**config.mk**
```make
export PLATFORM = ihp-sg13g2
export DESIGN_NAME = load_store_unit
export DESIGN_NICKNAME = d
export VERILOG_FILES = /design/src/rtl/load_store_unit.sv
export SDC_FILE = /design/constraint.sdc
export NUM_CORES = 1
export LEC_CHECK = 0
export ABC_AREA = 1
export ABC_CLOCK_PERIOD_IN_PS = 2400
export BUFFER_PORTS_ARGS = -buffer_cell sg13g2_buf_1
export CORE_MARGIN = 17
export CORE_UTILIZATION = 57
export DETAILED_ROUTE_END_ITERATION = 8
export MAX_ROUTING_LAYER = Metal4
export PLACE_DENSITY = 0.92
export SKIP_LAST_GASP = 1
export SLEW_MARGIN = 20
export SYNTH_ARGS = -nofsm -noshare
export SYNTH_HDL_FRONTEND = slang
export SYNTH_SLANG_ARGS = --single-unit
```
**constraint.sdc**
```tcl
create_clock -name clk -period 2.4 [get_ports clk]
set_clock_uncertainty 0.05 [all_clocks]
set_input_delay 0.24 -clock clk [delete_from_list [all_inputs] [get_ports clk]]
set_output_delay 0.24 -clock clk [all_outputs]
set_load 0.1 [all_outputs]
```
**src/rtl/load_store_unit.sv**
```systemverilog
// load_store_unit: data-memory access stage with handshaked word port, byte enables and load extension.
module load_store_unit #(
  parameter int TIMEOUT = 255
) (
  input  logic        clk,
  input  logic        resetN,
  input  logic        memRead,
  input  logic        memWrite,
  input  logic [2:0]  loadSrc,
  input  logic [1:0]  storeSrc,
  input  logic [31:0] addr,
  input  logic [31:0] writeData,
  output logic [31:0] readData,
  output logic        stall,
  output logic        misaligned,
  output logic        busError,
  output logic        memReq,
  output logic        memWe,
  output logic [31:0] memAddr,
  output logic [31:0] memWdata,
  output logic [3:0]  memBe,
  input  logic        memAck,
  input  logic [31:0] memRdata
);
  localparam int CW = TIMEOUT > 0 ? $clog2(TIMEOUT + 1) : 1;
  typedef enum logic [1:0] {IDLE, REQ, DONE} state_t;
  state_t r_state;
  logic [CW-1:0] r_cnt;
  logic [1:0] r_off;
  logic [2:0] r_fmt;
  logic w_lbyte, w_lhalf, w_mis, w_try, w_start, w_abort;
  logic [31:0] w_wdata, w_ldata;
  logic [3:0] w_be;
  logic [7:0] w_byte;
  logic [15:0] w_half;
  always_comb begin
    w_lbyte = loadSrc == 3'b000 || loadSrc == 3'b011;
    w_lhalf = loadSrc == 3'b001 || loadSrc == 3'b100;
    // a simultaneous load/store is treated as the store, so its alignment rule applies
    w_mis = memWrite ? (storeSrc == 2'b00 ? 1'b0 : storeSrc == 2'b01 ? addr[0] : |addr[1:0])
                     : (w_lbyte ? 1'b0 : w_lhalf ? addr[0] : |addr[1:0]);
    w_try = resetN && r_state == IDLE && (memRead || memWrite);
    misaligned = w_try && w_mis;
    w_start = w_try && !w_mis;
    stall = w_start || r_state == REQ;
    w_wdata = storeSrc == 2'b00 ? {4{writeData[7:0]}} : storeSrc == 2'b01 ? {2{writeData[15:0]}} : writeData;
    w_be = !memWrite ? 4'b1111 : storeSrc == 2'b00 ? 4'b0001 << addr[1:0]
         : storeSrc == 2'b01 ? (addr[1] ? 4'b1100 : 4'b0011) : 4'b1111;
    w_byte = memRdata[{r_off, 3'b000} +: 8];
    w_half = r_off[1] ? memRdata[31:16] : memRdata[15:0];
    w_ldata = r_fmt == 3'b000 ? {{24{w_byte[7]}}, w_byte}
            : r_fmt == 3'b001 ? {{16{w_half[15]}}, w_half}
            : r_fmt == 3'b011 ? {24'b0, w_byte}
            : r_fmt == 3'b100 ? {16'b0, w_half} : memRdata;
    w_abort = TIMEOUT > 0 && !memAck && 32'(r_cnt) + 32'd1 == 32'(TIMEOUT);
  end
  always_ff @(posedge clk or negedge resetN) begin
    if (!resetN) begin
      r_state  <= IDLE;
      r_cnt    <= '0;
      r_off    <= '0;
      r_fmt    <= '0;
      memReq   <= 1'b0;
      memWe    <= 1'b0;
      memAddr  <= '0;
      memWdata <= '0;
      memBe    <= '0;
      readData <= '0;
      busError <= 1'b0;
    end else begin
      busError <= 1'b0;
      case (r_state)
        IDLE: if (w_start) begin
          memReq   <= 1'b1;
          memWe    <= memWrite;
          memAddr  <= {addr[31:2], 2'b00};
          memWdata <= w_wdata;
          memBe    <= w_be;
          r_off    <= addr[1:0];
          r_fmt    <= loadSrc;
          r_cnt    <= '0;
          r_state  <= REQ;
        end
        REQ: if (memAck) begin
          memReq  <= 1'b0;
          if (!memWe) readData <= w_ldata;
          r_state <= DONE;
        end else if (w_abort) begin
          memReq   <= 1'b0;
          readData <= '0;
          busError <= 1'b1;
          r_state  <= DONE;
        end else begin
          r_cnt <= r_cnt + CW'(1);
        end
        default: r_state <= IDLE;
      endcase
    end
  end
endmodule

```
# Yosys cells after proc, flatten, opt, wreduce, memory -nomap -nowiden
# Cells that the tools add are included.
[classes] add_sub_neg=2 reduce_logical=23 mux=34 shift=2 n_eq_ne=14
[op_table] cell="32-bit 2-to-1 mux" count=9
[op_table] cell="32-bit by 6-bit variable part select with 8-bit output" count=1
[op_table] cell="8-bit 2-to-1 mux" count=3
[op_table] cell="16-bit 2-to-1 mux" count=1
[op_table] cell="4-bit 2-to-1 mux" count=4
[op_table] cell="8-bit one-hot mux with 2 select lines" count=1
[op_table] cell="1-bit 2-to-1 mux" count=11
[op_table] cell="8-bit by 1-bit adder with 9-bit output (second input constant)" count=1
[op_table] cell="9-bit by 8-bit == test with 1-bit output (second input constant)" count=1
[op_table] cell="8-bit by 1-bit adder with 8-bit output (second input constant)" count=1
[op_table] cell="2-bit != test (second input constant)" count=4
[op_table] cell="3-bit by 1-bit == test with 1-bit output (second input constant)" count=2
[op_table] cell="3-bit by 2-bit == test with 1-bit output (second input constant)" count=2
[op_table] cell="3-bit == test (second input constant)" count=2
[op_table] cell="3-bit logical NOT" count=2
[op_table] cell="2-bit 2-to-1 mux" count=3
[op_table] cell="3-bit AND reduction" count=2
[op_table] cell="1-bit logical AND" count=5
[op_table] cell="2-bit by 1-bit == test with 1-bit output (second input constant)" count=2
[op_table] cell="2-bit logical NOT" count=2
[op_table] cell="1-bit logical OR" count=4
[op_table] cell="2-bit one-hot mux with 2 select lines" count=1
[op_table] cell="2-bit AND reduction" count=2
[op_table] cell="4-bit AND reduction" count=1
[op_table] cell="other kinds (6)" count=8
[word_totals] elab_cells=86 out_inout_bits=105 in_bits=106 register_bits=116

# Depth between registers and ports, before layout
[logic_depth] word_depth=9 depth_mapped=13

# Least setup slack after synthesis
# OpenSTA, ideal clock, no wires.
[synth_timing] path_type="input to output" start="in storeSrc[1]" end="out stall" arrival_ps=1433 cell_stages=9 path_buffers=4 required_ps=2110 setup_slack_ps=677 path_cell_list="buf_1 > nor2_1 > a22oi_1 > nand2_1 > nand2_1 > buf_2 > buf_2 > buf_2 > nand2_1"
[synth_between] elab_chain_len=7
[synth_rtl] item="start: declaration" line_no="10" source="input logic [1:0] storeSrc,"
[synth_rtl] item="2-bit by 1-bit == test with 1-bit output" line_no="40" source="w_mis = memWrite ? (storeSrc == 2'b00 ? 1'b0 : storeSrc == 2'b01 ? addr[0] : |addr[1:0])"
[synth_rtl] item="1-bit 2-to-1 mux" line_no="40"
[synth_rtl] item="1-bit 2-to-1 mux (*) (2 in a row)" line_no="40"
[synth_rtl] item="1-bit logical NOT (*)" line_no="44" source="w_start = w_try && !w_mis;"
[synth_rtl] item="1-bit logical AND (*)" line_no="44"
[synth_rtl] item="1-bit logical OR (*)" line_no="45" source="stall = w_start || r_state == REQ;"
[synth_rtl] item="end: declaration" line_no="14" source="output logic stall,"
# Mark *: on every way between the ends. The rest lies on a longest branch, timed or not.

# Worst setup path in the final report
[layout_timing] start="reg r_cnt[0]" end="reg readData[12]"
[layout_between] elab_chain_len=5
[layout_rtl] item="start: declaration" line_no="28" source="logic [CW-1:0] r_cnt;"
[layout_rtl] item="start signal: assignment" line_no="94" source="r_cnt <= r_cnt + CW'(1);"
[layout_rtl] item="8-bit by 1-bit adder with 9-bit output" line_no="55" source="w_abort = TIMEOUT > 0 && !memAck && 32'(r_cnt) + 32'd1 == 32'(TIMEOUT);"
[layout_rtl] item="9-bit by 8-bit == test with 1-bit output" line_no="55"
[layout_rtl] item="1-bit logical AND" line_no="55"
[layout_rtl] item="2-bit nonzero test (no line)"
[layout_rtl] item="3-bit AND reduction (no line)"
[layout_rtl] item="end signal: assignment" line_no="86" source="if (!memWe) readData <= w_ldata;"
[layout_rtl] item="end: declaration" line_no="13" source="output logic [31:0] readData,"
# Every way passes these cells.
# A chain may end at the register's enable or synchronous reset.

==> metrics <==
synthesis-to-finish area growth=29.8%; Worst slew margin=81.4%; CTS Buffer Depth=3; flop2flop setup slack=0.54 ns; routed length per placed instance=26.5 um; final-layout fill cell count=814; via count of the first global-routing pass=6402; GRT Max-Usage Layer=Metal2; Synth top cells by count=214 x sg13g2_nand2_1, 116 x sg13g2_dfrbpq_1, 65 x sg13g2_nand2_2; DP Cell Count=1009; largest fanout on the critical path=8; capture instance of the worst register-to-register path=readData[12]; Slew Limit Fails=0; mean area per synthesized cell=15.3 sq um; CTS tree=built; Metal3 Usage GRT=18.3%; Chip Width=178 um; violated checks=fanout limit; Yosys top cell by area=sg13g2_dfrbpq_1; post-route clock period utilization=77.5%; number of I/O port buffers=208; setup-violating endpoint count in the final report=0; transition time at the pin with the least slew margin=0.467 ns; Pre-antenna DRT Iters=5; initial standard-cell utilization of the core=58.8%; Ant. Diodes=0; Num CTS Buffers=49; Register-to-Register Path Depth=11; library cell with the highest instance count after synthesis=sg13g2_nand2_1; distinct cell type count after synthesis=27; fraction of final layout cells sized beyond drive strength 1=11.0%; net total in the final layout=1192; Final Hold Slack=0.0228 ns; status=complete, but fails checks; number of standard-cell rows in the floorplan=37; cells taking the most area after synthesis=sg13g2_dfrbpq_1 48%, sg13g2_nand2_1 13%, sg13g2_mux2_1 7.1%; number of max-fanout violations in the final report=1; number of stages on the worst hold path=2; placeable core region=0.0200 sq mm; clock latency reported for the late side of the worst-skew pair=0.37 ns; residual DRC count=0; clock input transition at the sequential cells of the worst setup and hold paths=0.02 ns; pin count of the biggest net entering global routing=17; setup TNS=0 ns; core occupancy in the finished layout=76.4%; vias per cell=5.90; number of synthesized register bits=116; number of I/O pins=211; total number of clock tree sinks=116; area share of the largest cell type after synthesis=48.3%; category of the worst setup path capture point=register; post-synthesis sequential area ratio=48.3%; worst path required time=2.58 ns; Worst Hold Launch=addr[4]; worst-case vdd ir drop=0.00725 V; post-detail-place hpwl=21600 um; final routed wirelength across all metal layers=29000 um; Metal2 Resource Use GR=30.4%; highest attainable clock frequency=0.538 GHz; max-capacitance violation count=0; first-iteration detailed-routing DRC count=413; Metal4 Resource Use GR=0.100%; die outline area=0.0316 sq mm; post-CTS repair timing setup buffer count=0; type of the worst setup path=register to register; final instance count without filler cells=1096; vias post-DR=6466; count of H-tree levels built during CTS=5; worst min path class=input port to register; remaining global-route overflow=0; GRT Overall Usage=16.4%; count of final hold-check violations=0; Root Buffer Master=sg13g2_buf_8; Antenna Nets Post-Route=0; initial antenna violation count=0; number of well taps=0; final weighted congestion in routability-driven placement=0.763; Power Dens Cells=686 mW/mm^2; post-synthesis instance area=0.0118 sq mm; startpoint kind of the worst setup timing path=register; cell count after synthesis=771; terminating pin of the worst hold path=memAddr[4]; Synth Warn #=1; Leakage=427 nW; overall die height=178 um; worst endpoint data arrival time=2.04 ns; setup repair after global routing missed its margin=no; Primary FF master, synth=sg13g2_dfrbpq_1; first-pass GRT wire length=43100 um; shortest period the worst path allows=1.86 ns; R2R Path Start=r_cnt[0]
## routing by layer
metal,vias to the layer above,wire (um)
Metal1,3259,-
Metal2,2934,15000
Metal4,0,1560
Metal3,273,12500
Metal5,-,0
## through the flow
step / setup WS [ns] / power (W) / instance area (sq um)
floorplan: 0.677 / 0.00695 / 11800
global placement: 0.637 / 0.00758 / 13300
detailed placement: 0.562 / 0.00766 / 13300
CTS: 0.562 / 0.0105 / 15000
global route: 0.386 / 0.0108 / 15300
finish: 0.541 / 0.0105 / 15300
## layout by cell type (no fill, tap or decap), drive strengths merged
cell         synthesis  final
a21o                 2      2
a21oi               58     58
a22oi                1      1
and2                 1      1
buf                 52    338
dfrbpq             116    116
dlygate4sd3          0     26
inv                 49     61
mux2                46     46
nand2              279    279
nand2b               9      9
nand3               40     40
nand4               29     29
nor2                24     24
nor2b                5      5
nor3                 5      5
o21ai               52     52
tielo                1      2
xnor2                2      2
## worst max-delay path by stage
stage	from	slack (ns)	cells past startpoint	end
finish	r_cnt[0]	0.54	11	readData[12]
global route	r_cnt[2]	0.39	11	readData[7]
CTS	r_cnt[0]	0.56	11	readData[7]
detailed placement	memAck	0.56	12	readData[12]
global placement	memAck	0.64	12	readData[26]
floorplan	storeSrc[1]	0.68	9	stall
## registers in the layout, indices dropped and copies added (netlist names), 2 cells and up
register and flops:
r_fmt 3, r_off 2, memAddr 30, readData 32
r_cnt 8, memBe 4, memWdata 32, r_state 2
## repair_timing
action	CTS	global route
hold buffers	9	17
hold endpoints to repair	9	17
gates resized for setup	0	0
## worst max-delay path, stage by stage, from the launching register on
cell	delay [ns]
sg13g2_dfrbpq_1	0.23
sg13g2_nand2_2	0.11
sg13g2_nor3_2	0.13
sg13g2_nand3_1	0.14
sg13g2_nand2b_2	0.05
sg13g2_nand3_1	0.20
sg13g2_nand2_2	0.07
sg13g2_buf_1	0.17
sg13g2_buf_1	0.19
sg13g2_buf_1	0.19
sg13g2_nand4_1	0.16
sg13g2_nand2_2	0.06
## kinds of logic after synthesis
group	count (synthesis)	synth area share, %
mux	46	7.09
compound gates	113	8.83
xor+xnor	2	0.247
buf+inv	101	7.31
simple gates	392	28.2
flops	116	48.3
other cells	1	0.0617
## power breakdown
group / total (W) / internal, W / switching, W
Combinational: 0.00387 / 0.000746 / 0.00312
Sequential: 0.00384 / 0.00355 / 0.000290
Clock: 0.00277 / 0.00199 / 0.000779
## cell type report
class	count	area [sq um]	area share [%]
clock buffer	49	1500	9.85
timing repair buffer	315	2530	16.5
multi-input combinational	553	5220	34.2
inverter	49	267	1.75
tie	2	14.5	0.0950
sequential	116	5680	37.2
clock inverter	12	65.3	0.428
(Power assumes the default switching activity.)
